**src/rtl/dp_ram_rd_pkg.sv**
```systemverilog
// Shared definitions for the DP_RAM read streamer: FSM encoding, read latency
// and FIFO counter sizing.
package dp_ram_rd_pkg;

  typedef enum logic [1:0] {S_IDLE, S_RUN, S_DRAIN, S_FIN} rd_state_t;

  localparam int C_RD_LAT     = 2;
  localparam int C_FIFO_D_DEF = 4;

  // Counter must represent 0..depth inclusive.
  function automatic int cnt_w(input int depth);
    return $clog2(depth + 1);
  endfunction

endpackage

```
**src/rtl/dp_ram_rd_fifo.sv**
```systemverilog
// Small synchronous FIFO for {LAST, DATA} beats; head word is read straight
// from the storage flops so a push becomes visible on the next cycle.
module dp_ram_rd_fifo #(
  parameter int W  = 73,
  parameter int D  = 4,
  parameter int CW = 3
) (
  input  logic          CK_i,
  input  logic          RST_i,
  input  logic          PUSH_i,
  input  logic [W-1:0]  WD_i,
  input  logic          POP_i,
  output logic [W-1:0]  RD_o,
  output logic [CW-1:0] CNT_o
);

  localparam int PW = (D > 1) ? $clog2(D) : 1;

  logic [W-1:0]  mem [D];
  logic [PW-1:0] wp, rp;

  assign RD_o = mem[rp];

  always_ff @(posedge CK_i) begin
    if (RST_i) begin
      wp    <= '0;
      rp    <= '0;
      CNT_o <= '0;
      for (int i = 0; i < D; i++) mem[i] <= '0;
    end else begin
      if (PUSH_i) begin
        mem[wp] <= WD_i;
        wp      <= (wp == PW'(D - 1)) ? '0 : wp + PW'(1);
      end
      if (POP_i) rp <= (rp == PW'(D - 1)) ? '0 : rp + PW'(1);
      CNT_o <= CNT_o + CW'(PUSH_i) - CW'(POP_i);
    end
  end

endmodule

```
**src/rtl/dp_ram_rd_stream.sv**
```systemverilog
// DP_RAM read streamer: walks an address block, hides the fixed RAM read latency
// and emits a valid/ready stream. `DP_RAM_RD_STREAM_STALL_CNT_EN adds STALL_CNT_o.
module dp_ram_rd_stream
  import dp_ram_rd_pkg::*;
#(
  parameter int C_DAT_W  = 72,
  parameter int C_ADR_W  = 10,
  parameter int C_LEN_W  = 11,
  parameter int C_FIFO_D = C_FIFO_D_DEF
) (
  input  logic               CK_i,
  input  logic               RST_i,
  input  logic               START_i,
  input  logic [C_ADR_W-1:0] BASE_A_i,
  input  logic [C_LEN_W-1:0] LEN_i,
  output logic               BUSY_o,
  output logic               DONE_o,
  output logic [C_ADR_W-1:0] RA_o,
  input  logic [C_DAT_W-1:0] RD_i,
  output logic [C_DAT_W-1:0] DAT_o,
  output logic               VLD_o,
  input  logic               RDY_i,
`ifdef DP_RAM_RD_STREAM_STALL_CNT_EN
  output logic [15:0]        STALL_CNT_o,
`endif
  output logic               LAST_o
);

  localparam int CW = cnt_w(C_FIFO_D);

  rd_state_t          st;
  logic [C_LEN_W-1:0] rem;
  logic [C_RD_LAT:0]  vld_pipe, lst_pipe;
  logic [CW-1:0]      fcnt;
  logic [C_DAT_W:0]   head;
  logic               start_ok, iss_nxt, iss_in, iss_last, pop;
  int                 pend;

  assign VLD_o  = (fcnt != '0);
  assign DAT_o  = head[C_DAT_W-1:0];
  assign LAST_o = VLD_o & head[C_DAT_W];
  assign pop    = VLD_o & RDY_i;

  // Credit counts the beat leaving this cycle, so a full pipe still issues
  // every cycle while the consumer keeps up.
  always_comb begin
    start_ok = (st == S_IDLE) && START_i;
    pend     = int'(fcnt) + $countones(vld_pipe) - int'(pop);
    iss_nxt  = (st == S_RUN) && (rem != '0) && (pend < C_FIFO_D);
    iss_in   = start_ok ? (LEN_i != '0) : iss_nxt;
    iss_last = start_ok ? (LEN_i == C_LEN_W'(1)) : (rem == C_LEN_W'(1));
  end

  // vld_pipe[0] marks the cycle RA_o carries a fresh address; the top stage
  // lines up with RD_i and pushes it.
  always_ff @(posedge CK_i) begin
    if (RST_i) begin
      st       <= S_IDLE;
      rem      <= '0;
      RA_o     <= '0;
      BUSY_o   <= 1'b0;
      DONE_o   <= 1'b0;
      vld_pipe <= '0;
      lst_pipe <= '0;
    end else begin
      vld_pipe <= {vld_pipe[C_RD_LAT-1:0], iss_in};
      lst_pipe <= {lst_pipe[C_RD_LAT-1:0], iss_in & iss_last};
      case (st)
        S_IDLE: if (START_i) begin
          BUSY_o <= 1'b1;
          rem    <= '0;
          st     <= S_FIN;
          if (LEN_i != '0) begin
            RA_o <= BASE_A_i;
            rem  <= LEN_i - C_LEN_W'(1);
            st   <= S_RUN;
          end
        end
        S_RUN: begin
          if (iss_nxt) begin
            RA_o <= RA_o + C_ADR_W'(1);
            rem  <= rem - C_LEN_W'(1);
            if (rem == C_LEN_W'(1)) st <= S_DRAIN;
          end else if (rem == '0) begin
            st <= S_DRAIN;
          end
        end
        S_DRAIN: if (pop && LAST_o) begin
          st     <= S_FIN;
          BUSY_o <= 1'b0;
          DONE_o <= 1'b1;
        end
        // Zero-length bursts arrive here with DONE low and pulse one cycle later.
        S_FIN: begin
          if (DONE_o) begin
            st     <= S_IDLE;
            DONE_o <= 1'b0;
          end else begin
            BUSY_o <= 1'b0;
            DONE_o <= 1'b1;
          end
        end
        default: st <= S_IDLE;
      endcase
    end
  end

  dp_ram_rd_fifo #(
    .W  (C_DAT_W + 1),
    .D  (C_FIFO_D),
    .CW (CW)
  ) u_fifo (
    .CK_i   (CK_i),
    .RST_i  (RST_i),
    .PUSH_i (vld_pipe[C_RD_LAT]),
    .WD_i   ({lst_pipe[C_RD_LAT], RD_i}),
    .POP_i  (pop),
    .RD_o   (head),
    .CNT_o  (fcnt)
  );

`ifdef DP_RAM_RD_STREAM_STALL_CNT_EN
  always_ff @(posedge CK_i) begin
    if (RST_i || start_ok)                            STALL_CNT_o <= '0;
    else if (VLD_o && !RDY_i && STALL_CNT_o != '1)    STALL_CNT_o <= STALL_CNT_o + 16'd1;
  end
`endif

endmodule

```
**config.mk**
```make
export PLATFORM = ihp-sg13g2
export DESIGN_NAME = dp_ram_rd_stream
export DESIGN_NICKNAME = d
export VERILOG_FILES = /design/src/rtl/dp_ram_rd_pkg.sv /design/src/rtl/dp_ram_rd_fifo.sv /design/src/rtl/dp_ram_rd_stream.sv
export SDC_FILE = /design/constraint.sdc
export NUM_CORES = 1
export LEC_CHECK = 0
export ABC_CLOCK_PERIOD_IN_PS = 1500
export BUFFER_PORTS_ARGS = -buffer_cell sg13g2_buf_2
export CORE_MARGIN = 22
export CORE_UTILIZATION = 53
export CTS_BUF_LIST = sg13g2_buf_16
export DETAILED_ROUTE_END_ITERATION = 7
export PLACE_DENSITY = 0.9
export SLEW_MARGIN = 0
export SYNTH_ARGS = -nofsm -noshare
export SYNTH_HDL_FRONTEND = slang
export SYNTH_SLANG_ARGS = --single-unit
```
**constraint.sdc**
```tcl
create_clock -name CK_i -period 1.5 [get_ports CK_i]
set_input_delay 0.375 -clock CK_i [delete_from_list [all_inputs] [get_ports CK_i]]
set_output_delay 0.375 -clock CK_i [all_outputs]
set_load 0.005 [all_outputs]
```
==> results by group, run 1 <==
Floorplan
  – DIE WIDTH: 281 µm
  – Chip Height: 281 µm
  – I/O pin cnt: 183
  – Core ar.: 55500 µm²
  – Die area: 79000 µm²
  – Starting Density: 53.7%
  – Num rows: 62
  – Tapcells: 0

Worst hold path
  – Min-Delay Path Class: reg -> reg

Final layout
  – Fillers: 2324
  – Area Overhead vs Synth: 28.5%
  – Register Area: 16300 µm²
  – Final net count: 2432
  – N_diodes: 0
  – Area occupied by multi-input gates: 11900 µm²
  – Share of cells above drive strength 1: 16.0%

Route
  – Initial DRC Count: 965
  – DR pass1 iterations: 7
  – Metal3 wire len: 25300 µm
  – Routed length per instance: 28.1 µm
  – Drt via density: 6.03
  – Routed wl Metal4: 3900 µm
  – Drt total wl: 65800 µm
  – DRT Metal2 WL: 36500 µm
  – Top sig layer: Metal5
  – Routed vias: 14100
  – Remaining antenna violation count after routing: 0
  – Residual DRC: 0

Power and ir drop
  – Power density cells: 621 nW/µm²
  – Gate power share: 11.7%
  – Switch share: 18.0%
  – Net Switching: 4.29 mW
  – Internal power: 19.5 mW
  – VDD IR-drop max: 16300 µV
  – Pwr Total: 23.8 mW
  – Sequential power share: 53.8%
  – Clock power frac: 34.5%
  – Leakage: 1380 nW

Placement
  – Detailed-placement wirelength estimate: 47700 µm
  – Final Wtd Congestion: 0.556
  – PortBufs: 182

STA
  – Fin Setup TNS: -0.647 ns
  – Clk_skew: 0.00688 ns
  – Setup violators final: 21
  – F_max: 637 MHz
  – Rel. slew slack: 90.5%
  – Max-fanout violation count: 0
  – Slew Limit Fails: 0
  – Final WS setup: -0.0691 ns
  – RSZ-0062 raised after global routing: true
  – Final hold vios: 0
  – Minimum clock period: 1.57 ns
  – Fin crit share: 105%
  – Slew @ Worst Pin: 0.239 ns

Yosys
  – Sequential-to-total area share from yosys stat: 54.6%
  – Netlist Area Pre-Place: 29800 µm²
  – Avg Cell Area, Syn: 18.2 µm²
  – Commonest cells post-synth: dfrbpq_1 (332), o21ai_1 (256), nand2_1 (236)
  – Synth area leader: dfrbpq_1
  – Cell variety after synth: 38
  – Synth warnings: 1
  – Synth top area share: 54.6%
  – Syn Inst Count: 1634
  – Main synth FF type: dfrbpq_1
  – Ranking of synthesized cells by area: dfrbpq_1 (55%), mux4_1 (9.3%), o21ai_1 (7.8%)
  – Most common cell in the netlist: dfrbpq_1
  – #FFs+latches synth: 332

GRT
  – Congestion Overflow GR: 0
  – Largest net degree at the start of global routing: 9
  – Initial antenna violation count: 0
  – First-pass GRT wire length: 101000 µm
  – Vias in the first global route: 14100
  – GRT Overall Usage: 10.6%

Clock tree
  – Worst-path clk slew: 0.02 ns
  – CTS root buf: buf_16
  – CTS tree: done
  – H-tree level count: 3
  – Maximum clock path buffer count: 3
  – Worst-skew pair later-pin latency: 0.27 ns
  – Clock net sink count: 332
  – CTS Buf Count: 51

Worst setup path
  – Worst setup EP type: register
  – CP arrival: 1.70 ns
  – Startpoint types: register
  – Crit-path max FO: 8
  – Req. time, crit path: 1.63 ns
  – Crit Path Category: reg -> reg

Status
  – Status: complete, but fails checks
  – Failing checks: setup timing

Job
  – Maxcap violations: 0
[sequential cells by signal (all words and copies together) (netlist names), named ones only]
register and cells:
BUSY_o 1, u_fifo.mem 292, st 2, vld_pipe 3, u_fifo.CNT_o 3, u_fifo.rp 2, lst_pipe 3, rem 11
DONE_o 1, RA_o 10, u_fifo.wp 2
[metrics by stage]
step                hold WS, ns  instances  instance area [µm²]  util [%]  setup slack [ns]
floorplan                 0.246       1965                32200         -           -0.0310
global placement          0.251       2253                35000      63.2            -0.132
detailed placement        0.258       2255                35100      63.2            -0.178
CTS                       0.237       2316                37900      68.4           -0.0342
global route              0.243       2340                38300      69.0            -0.137
finish                    0.264       2340                38300      69.0           -0.0691
[per-layer routing]
| layer | GRT usage, % | vias up |
|---|---|---|
| Metal1 | - | 6995 |
| Metal2 | 29.0 | 6506 |
| Metal3 | 14.5 | 596 |
| Metal4 | 0.426 | 4 |
| Metal5 | 0 | - |
[layout by cell type, fill, tap and decap left out, types with 13 or more instances in the layout]
cell / instances
buf_16: 65
mux4_1: 73
o21ai_1: 256
nand2_1: 236
a22oi_1: 83
dfrbpq_1: 325
nand2b_1: 225
buf_2: 231
buf_1: 169
tiehi: 332
buf_8: 32
inv_1: 90
and2_1: 13
nor2_1: 38
a21oi_1: 25
nor3_1: 17
nor2b_1: 21
[cells by family after synthesis]
| logic type | count (synthesis) | synth area share [%] |
|---|---|---|
| other | 1 | 0.0244 |
| buffers and inverters | 228 | 5.62 |
| multiplexers | 76 | 9.52 |
| XOR/XNOR | 13 | 0.633 |
| flip-flops | 332 | 54.6 |
| AO/OA/AOI/OAI | 381 | 12.4 |
| AND/OR/NAND/NOR | 603 | 17.2 |
[final timing paths]
check | from | end | slack (ns) | cells after the start
max | u_fifo.CNT_o[0] | rem[2] | -0.07 | 10
min | lst_pipe[0] | lst_pipe[1] | 0.26 | 1
max reg2reg | u_fifo.CNT_o[0] | rem[2] | -0.07 | 10
min reg2reg | lst_pipe[0] | lst_pipe[1] | 0.26 | 1
[worst max-delay path: stages (launching register included)]
cell	delay (ns)
dfrbpq_2	0.23
a21oi_1	0.10
o21ai_1	0.17
and3_1	0.17
nand4_1	0.13
a221oi_1	0.18
buf_4	0.17
buf_16	0.09
buf_8	0.06
a221oi_1	0.04
nor3_2	0.10
[timing repair]
action | CTS | global route
pin swaps | 1 | 18
hold buffers | 0 | 0
setup buffers | 3 | 24
gates resized for setup | 32 | 22
endpoints found under the setup margin | 76 | 98
[power by group through the flow]
| stage | clock, mW | sequential (mW) | combinational, mW |
|---|---|---|---|
| 6_report | 8.20 | 12.8 | 2.78 |
| 5_1_grt | 8.56 | 12.8 | 3.01 |
| 4_1_cts | 8.24 | 12.8 | 2.51 |
| 3_5_place_dp | 0 | 12.9 | 2.46 |
| 3_3_place_gp | 0 | 12.9 | 2.38 |
| 2_1_floorplan | 0 | 12.8 | 1.76 |
[cell type report]
class,instances,area share (%)
inverter,93,1.34
tie,332,6.29
timing repair buffer,452,12.1
clock buffer,57,6.75
sequential,332,42.5
multi-input combinational,1073,31.0
clock inverter,1,0.0284
No activity file was read; power rests on OpenSTA's default activity.
==> run 2, diff against run 1 <==
--- a/config.mk
+++ b/config.mk
@@ -11,7 +11,7 @@
 export CORE_UTILIZATION = 53
 export CTS_BUF_LIST = sg13g2_buf_16
 export DETAILED_ROUTE_END_ITERATION = 7
-export PLACE_DENSITY = 0.9
+export PLACE_DENSITY = 0.78
 export SLEW_MARGIN = 0
 export SYNTH_ARGS = -nofsm -noshare
 export SYNTH_HDL_FRONTEND = slang
==> run 2 against run 1 <==
Effect of this change: the run now ends clean; maximum frequency is 8.2% higher; core utilization is 0.76 points lower; final cell count is 1.2% lower; flip-flop and latch count stayed put; global-route usage is 0.85 points lower; clock skew hardly changed; sequential share of layout area is 0.47 points higher; first-iteration DRC count is 41% lower; final area is 1.1% lower; clock power hardly changed; critical path type unchanged; highest routed layer unchanged.
==> results by group, run 2 (synthesis results as in run 1) <==
Floorplan
  – Num rows: 62 (unchanged)
  – Starting Density: 53.7% (unchanged)
  – I/O pin cnt: 183 (unchanged)
  – Tapcells: 0 (unchanged)
  – Die area: 79000 µm² (unchanged)
  – Core ar.: 55500 µm² (unchanged)
  – Chip Height: 281 µm (unchanged)
  – DIE WIDTH: 281 µm (unchanged)

STA
  – Rel. slew slack: 89.0% (-1.5 points)
  – Minimum clock period: 1.45 ns (-0.119 ns)
  – Clk_skew: 0.00654 ns (-0.000333 ns)
  – Slew Limit Fails: 0 (unchanged)
  – Setup violators final: 0 (-100%)
  – Fin Setup TNS: 0 ns (+0.647 ns)
  – F_max: 689 MHz (+8.2%)
  – Final hold vios: 0 (unchanged)
  – Max-fanout violation count: 0 (unchanged)
  – RSZ-0062 raised after global routing: true
  – Slew @ Worst Pin: 0.276 ns (+0.0369 ns)
  – Fin crit share: 96.7% (-7.9 points)

Worst setup path
  – Startpoint types: register
  – Worst Reg2Reg Path Length in Cells: 9 (-1)
  – Crit-path max FO: 7 (-1)
  – Worst R2R Setup Slack: 0.05 ns (+0.12 ns)
  – Worst reg2reg endpoint: rem[5]
  – CP arrival: 1.59 ns (-0.11 ns)
  – Worst setup EP type: register
  – RR Startpoint: u_fifo.CNT_o[1]
  – Req. time, crit path: 1.64 ns (about the same)
  – Crit Path Category: reg -> reg

Power and ir drop
  – Net Switching: 4.22 mW (-1.5%)
  – VDD IR-drop max: 21300 µV (+31%)
  – Internal power: 19.4 mW (-0.53%)
  – Clock power frac: 34.8% (+0.3 points)
  – Power density cells: 623 nW/µm² (+0.39%)
  – Gate power share: 11.0% (-0.7 points)
  – Switch share: 17.9% (-0.14 points)
  – Leakage: 1360 nW (-1.2%)
  – Sequential power share: 54.2% (+0.4 points)
  – Pwr Total: 23.6 mW (-0.71%)

Final layout
  – Fin util: 68.3% (-0.76 points)
  – Share of cells above drive strength 1: 15.6% (-0.38 points)
  – Area Overhead vs Synth: 27.1%
  – Fillers: 2524 (+8.6%)
  – Largest Register: u_fifo.mem
  – Commonest non-fill, non-tap cell in the layout: tiehi
  – N_diodes: 0 (unchanged)
  – Final net count: 2405 (-1.1%)
  – Registers with the most flip-flops: u_fifo.mem x292, rem x11, RA_o x10
  – Largest register FFs: 292 (unchanged)
  – Most frequent cells in the layout: tiehi (332), dfrbpq_1 (326), o21ai_1 (256)

Job
  – Maxcap violations: 0 (unchanged)

Status
  – Status: completed

GRT
  – First-pass GRT wire length: 93700 µm (-7.2%)
  – Initial antenna violation count: 0 (unchanged)
  – Congestion Overflow GR: 0 (unchanged)
  – Largest net degree at the start of global routing: 9 (unchanged)
  – GRT Overall Usage: 9.73% (-0.85 points)
  – Vias in the first global route: 13700 (-2.7%)

Worst hold path
  – Min-Delay Path Class: reg -> reg
  – Hold Path Stages: 1 (unchanged)
  – Hold Crit Start: lst_pipe[0]
  – Hold path endpoint: lst_pipe[1]

Route
  – Drt total wl: 60400 µm (-8.3%)
  – Residual DRC: 0 (unchanged)
  – Routed vias: 13200 (-6.2%)
  – Remaining antenna violation count after routing: 0 (unchanged)
  – Initial DRC Count: 567 (-41%)
  – DR pass1 iterations: 4 (-3)
  – Drt via density: 5.72 (-5.1%)
  – Routed length per instance: 26.1 µm (-7.2%)

Placement
  – Final Wtd Congestion: 0.554 (-0.49%)
  – Detailed-placement wirelength estimate: 45900 µm (-3.9%)
  – PortBufs: 182 (unchanged)

Clock tree
  – Worst-skew pair later-pin latency: 0.27 ns (about the same)
  – Worst-path clk slew: 0.02 ns (about the same)
  – CTS root buf: buf_16
  – Maximum clock path buffer count: 3 (unchanged)
  – Clock net sink count: 332 (unchanged)
  – H-tree level count: 3 (unchanged)
  – CTS tree: done
  – CTS Buf Count: 51 (unchanged)
==> run 2: critical path, stage by stage (launching register included) <==
cell and delay (ns):
dfrbpq_2 0.20, or2_2 0.17, a21o_2 0.15, o21ai_1 0.07
nand4_1 0.12, a221oi_1 0.17, buf_4 0.17, buf_8 0.09
mux2_1 0.15, nor2_1 0.05
==> run 2: worst max path at each step <==
stage	end	start	slack, ns
6_report	rem[5]	u_fifo.CNT_o[1]	0.05
5_1_grt	DAT_o[65]	register	-0.04
4_1_cts	DAT_o[14]	register	-0.002
3_5_place_dp	RA_o[5]	RDY_i	-0.17
3_3_place_gp	RA_o[4]	RDY_i	-0.13
2_1_floorplan	rem[5]	RDY_i	-0.03
==> run 2: through the flow <==
| step | instance area (µm²) | setup WS [ns] | hold slack [ns] | std cells |
|---|---|---|---|---|
| 6_report | 37900 | 0.0496 | 0.260 | 2313 |
| 5_1_grt | 37900 | -0.0363 | 0.239 | 2313 |
| 4_1_cts | 37700 | -0.00193 | 0.241 | 2305 |
| 3_5_place_dp | 34900 | -0.174 | 0.257 | 2246 |
| 3_3_place_gp | 34900 | -0.126 | 0.249 | 2246 |
| 2_1_floorplan | 32200 | -0.0310 | 0.246 | 1965 |
==> run 2: power by group through the flow <==
| stage | Clock (mW) | Sequential [mW] | Combinational, mW |
|---|---|---|---|
| final | 8.21 | 12.8 | 2.60 |
| after global routing | 8.60 | 12.8 | 2.84 |
| after global placement | 0 | 12.9 | 2.41 |
| after CTS | 8.26 | 12.8 | 2.49 |
| after detailed placement | 0 | 12.9 | 2.46 |
| after floorplan | 0 | 12.8 | 1.76 |
==> run 2: final cells by class <==
cell class | count | area [µm²] | share of cell area [%]
multi-input cells | 1073 | 11900 | 31.4
clock buffers | 57 | 2590 | 6.83
tie cells | 332 | 2410 | 6.36
repair buffers | 425 | 4190 | 11.1
inverters | 93 | 512 | 1.35
clock inverters | 1 | 10.9 | 0.0288
flip-flops and latches | 332 | 16300 | 43.0
==> run 2: repair_timing <==
action | 4_1_cts | 5_1_grt
gates resized for setup | 31 | 25
pin swaps | 0 | 8
hold buffers | 0 | 0
endpoints found under the setup margin | 85 | 144
setup buffers | 1 | 8
==> run 2: per-layer routing <==
layer   routed length (µm)  part of all wire (%)  up-vias  GRT usage, %
Metal5                   4                0.0066        -             0
Metal1                   -                     -     6949             -
Metal4                1260                   2.1        2             0
Metal3               25800                    43      274          15.1
Metal2               33300                    55     6006          24.9
==> run 3, diff against run 2 <==
--- a/config.mk
+++ b/config.mk
@@ -5,13 +5,14 @@
 export SDC_FILE = /design/constraint.sdc
 export NUM_CORES = 1
 export LEC_CHECK = 0
+export ABC_AREA = 1
 export ABC_CLOCK_PERIOD_IN_PS = 1500
 export BUFFER_PORTS_ARGS = -buffer_cell sg13g2_buf_2
 export CORE_MARGIN = 22
 export CORE_UTILIZATION = 53
 export CTS_BUF_LIST = sg13g2_buf_16
 export DETAILED_ROUTE_END_ITERATION = 7
-export PLACE_DENSITY = 0.78
+export PLACE_DENSITY = 0.79
 export SLEW_MARGIN = 0
 export SYNTH_ARGS = -nofsm -noshare
 export SYNTH_HDL_FRONTEND = slang
==> run 3 against run 2 <==
Effect of this change: the flow now finishes with violations (setup timing); core utilization increased by 6.4 points; die area shrank 3.7%; synthesized area down 4.4%; critical path type unchanged; critical endpoint unchanged; largest cell class unchanged.
==> results by group, run 3 <==
Status
  – Status: complete, but fails checks
  – Failing checks: setup timing

Route
  – Metal3 wire len: 27300 µm (+5.8%)
  – Initial DRC Count: 808 (+43%)
  – Routed vias: 14700 (+11%)
  – Residual DRC: 0 (unchanged)
  – Drt total wl: 67600 µm (+12%)
  – Routed wl Metal4: 2880 µm (+130%)
  – Drt via density: 5.80 (+1.3%)
  – Routed length per instance: 26.7 µm (+2.1%)
  – Remaining antenna violation count after routing: 0 (unchanged)
  – DRT Metal2 WL: 37500 µm (+12%)
  – Top sig layer: Metal5
  – DR pass1 iterations: 5 (+1)

STA
  – F_max: 642 MHz (-6.9%)
  – RSZ-0062 raised after global routing: true
  – Slew @ Worst Pin: 0.211 ns (-0.0656 ns)
  – Clk_skew: 0.00652 ns (-0.0000265 ns)
  – Final hold vios: 0 (unchanged)
  – Fin Setup TNS: -1.06 ns (-1.06 ns)
  – Final WS setup: -0.0579 ns (-0.107 ns)
  – Minimum clock period: 1.56 ns (+0.107 ns)
  – Rel. slew slack: 91.6% (+2.6 points)
  – Fin crit share: 104% (+7.2 points)
  – Setup violators final: 38 (+38)
  – Slew Limit Fails: 0 (unchanged)
  – Max-fanout violation count: 0 (unchanged)
  – Worst hold slack: 0.260 ns (-0.000663 ns)

Worst setup path
  – Worst reg2reg endpoint: rem[5]
  – Worst setup EP type: register
  – Cell mode on critical path: buf_1
  – RR Startpoint: u_fifo.CNT_o[2]
  – Crit path cell chain: nor2_2, buf_1, buf_1, buf_1, buf_1, buf_1, buf_1, nand3_1, and2_1, nand3_1, nand2_2, a21oi_2, buf_2, nor2_1, a21oi_1, nor2_1
  – Crit Path Category: reg -> reg
  – Worst setup endpoint: rem[5]
  – Worst stage delay on the critical path: 0.18 ns (-0.02 ns)
  – Crit-path max FO: 6 (-1)
  – Startpoint types: register
  – Req. time, crit path: 1.65 ns (about the same)
  – Worst R2R Setup Slack: -0.06 ns (-0.11 ns)
  – CP arrival: 1.71 ns (+0.12 ns)
  – CP max stage cell: dfrbpq_2
  – Worst Reg2Reg Path Length in Cells: 16 (+7)
  – CP Launch Point: u_fifo.CNT_o[2]

Clock tree
  – Worst-skew pair later-pin latency: 0.27 ns (about the same)
  – Worst-path clk slew: 0.02 ns (about the same)
  – Maximum clock path buffer count: 3 (unchanged)
  – CTS Buf Count: 51 (unchanged)
  – Clock net sink count: 332 (unchanged)
  – CTS root buf: buf_16
  – CTS tree: done
  – H-tree level count: 3 (unchanged)

Job
  – Maxcap violations: 0 (unchanged)

GRT
  – GRT Overall Usage: 10.9% (+1.1 points)
  – Initial antenna violation count: 0 (unchanged)
  – Vias in the first global route: 14600 (+6.8%)
  – Largest net degree at the start of global routing: 9 (unchanged)
  – First-pass GRT wire length: 99400 µm (+6.1%)
  – Congestion Overflow GR: 0 (unchanged)

Floorplan
  – Starting Density: 53.4% (-0.30 points)
  – Num rows: 61 (-1.6%)
  – Chip Height: 276 µm (-1.9%)
  – Tapcells: 0 (unchanged)
  – Die area: 76100 µm² (-3.7%)
  – I/O pin cnt: 183 (unchanged)
  – DIE WIDTH: 276 µm (-1.9%)
  – Core ar.: 53300 µm² (-3.8%)

Final layout
  – Largest register FFs: 292 (unchanged)
  – Area occupied by multi-input gates: 11500 µm² (-3.2%)
  – Design area: 39800 µm² (+5.1%)
  – Most frequent cells in the layout: nand2_1 (412), tiehi (332), dfrbpq_1 (326)
  – Fillers: 2215 (-12%)
  – Register Area: 16300 µm² (unchanged)
  – Largest Register: u_fifo.mem
  – Registers with the most flip-flops: u_fifo.mem x292, rem x11, RA_o x10
  – Area Overhead vs Synth: 39.7%
  – Commonest non-fill, non-tap cell in the layout: nand2_1
  – N_diodes: 0 (unchanged)
  – Share of cells above drive strength 1: 24.7% (+9.1 points)
  – Final net count: 2628 (+9.3%)

Placement
  – Dpl ws: -0.275 ns (-0.100 ns)
  – Placed cell areas: 33900 µm² (-2.9%)
  – Final Wtd Congestion: 0.550 (-0.63%)
  – Detailed-placement wirelength estimate: 48000 µm (+4.6%)
  – PortBufs: 182 (unchanged)

Yosys
  – Ranking of synthesized cells by area: dfrbpq_1 (57%), nand2_1 (12%), o21ai_1 (9.1%)
  – Syn Inst Count: 1805 (+10%)
  – Netlist Area Pre-Place: 28500 µm² (-4.4%)
  – Synth area leader: dfrbpq_1
  – Synth warnings: 1 (unchanged)
  – Synth top area share: 57.1% (+2.5 points)
  – Sequential-to-total area share from yosys stat: 57.1% (+2.5 points)
  – Avg Cell Area, Syn: 15.8 µm² (-13%)
  – Commonest cells post-synth: nand2_1 (483), dfrbpq_1 (332), o21ai_1 (285)
  – Most common cell in the netlist: nand2_1
  – Main synth FF type: dfrbpq_1
  – Cell variety after synth: 29 (-24%)
  – #FFs+latches synth: 332 (unchanged)

Power and ir drop
  – VDD IR-drop max: 11600 µV (-45%)
  – Leakage: 1180 nW (-13%)
  – Pwr Total: 27.9 mW (+18%)
  – Power density cells: 700 nW/µm² (+12%)

Worst hold path
  – Min-Delay Path Class: reg -> reg
[run 3: cell types whose count changed after synthesis, moves of 18 or more]
cell      before  now
nand2_1      236  483
o21ai_1      256  285
inv_1         90  118
a21oi_1       25  172
mux4_1        73    0
a21o_1         5   23
nand2b_1     225    0
[run 3: how the worst min path moves through the flow]
stage | from | endpoint | slack [ns] | depth (start not counted)
5_1_grt | lst_pipe[1] | lst_pipe[2] | 0.28 | 1
3_5_place_dp | lst_pipe[0] | lst_pipe[1] | 0.25 | 1
2_1_floorplan | lst_pipe[0] | lst_pipe[1] | 0.25 | 1
6_report | lst_pipe[1] | lst_pipe[2] | 0.26 | 1
4_1_cts | lst_pipe[1] | lst_pipe[2] | 0.26 | 1
3_3_place_gp | lst_pipe[1] | lst_pipe[2] | 0.26 | 1
[run 3: logic make-up after synthesis]
kind of cell              share of synthesized area, %
and+or+nand+nor                                   16.9
xor gates and xnor gates                          1.27
DFF                                               57.1
AOI/OAI and AO/OA                                 19.0
buffers and inverters                             5.74
other                                           0.0255
[run 3: power by group]
part           internal (mW)  switching [mW]
clock network           5.53            2.70
logic                   3.45            3.21
registers               12.7           0.268
[run 3: area by class of cell]
cell class,count,share of cell area (%)
clock buffers,57,6.49
clock inverters,1,0.0273
inverters,123,1.76
multi-input cells,1224,28.9
flip-flops and latches,332,40.9
tie cells,332,6.05
repair buffers,467,15.9
[run 3: worst max-delay path: cells and delay by family (launching register included)]
| kind | cells | cell delay (ns) |
|---|---|---|
| AND/OR/NAND/NOR | 7 | 0.47 |
| flip-flops | 1 | 0.18 |
| buffers and inverters | 7 | 0.54 |
| AO/OA/AOI/OAI | 2 | 0.23 |
[run 3: timing repair]
action | CTS | global route
gates resized for setup | 143 | 258
pin swaps | 35 | 80
setup buffers | 20 | 26
hold buffers | 0 | 0
setup endpoints to repair | 93 | 223
[run 3: layer usage]
layer	vias to the layer above	global-route usage, %
Metal2	6810	28.3
Metal1	7408	-
Metal3	479	16.3
Metal5	-	0
Metal4	2	0.164
[run 3: metrics by stage]
| step | std cells | util [%] |
|---|---|---|
| 4_1_cts | 2516 | 70.5 |
| 3_5_place_dp | 2438 | 63.5 |
| 3_3_place_gp | 2438 | 63.5 |
| 2_1_floorplan | 2136 | - |
| 5_1_grt | 2536 | 74.6 |
| 6_report | 2536 | 74.6 |
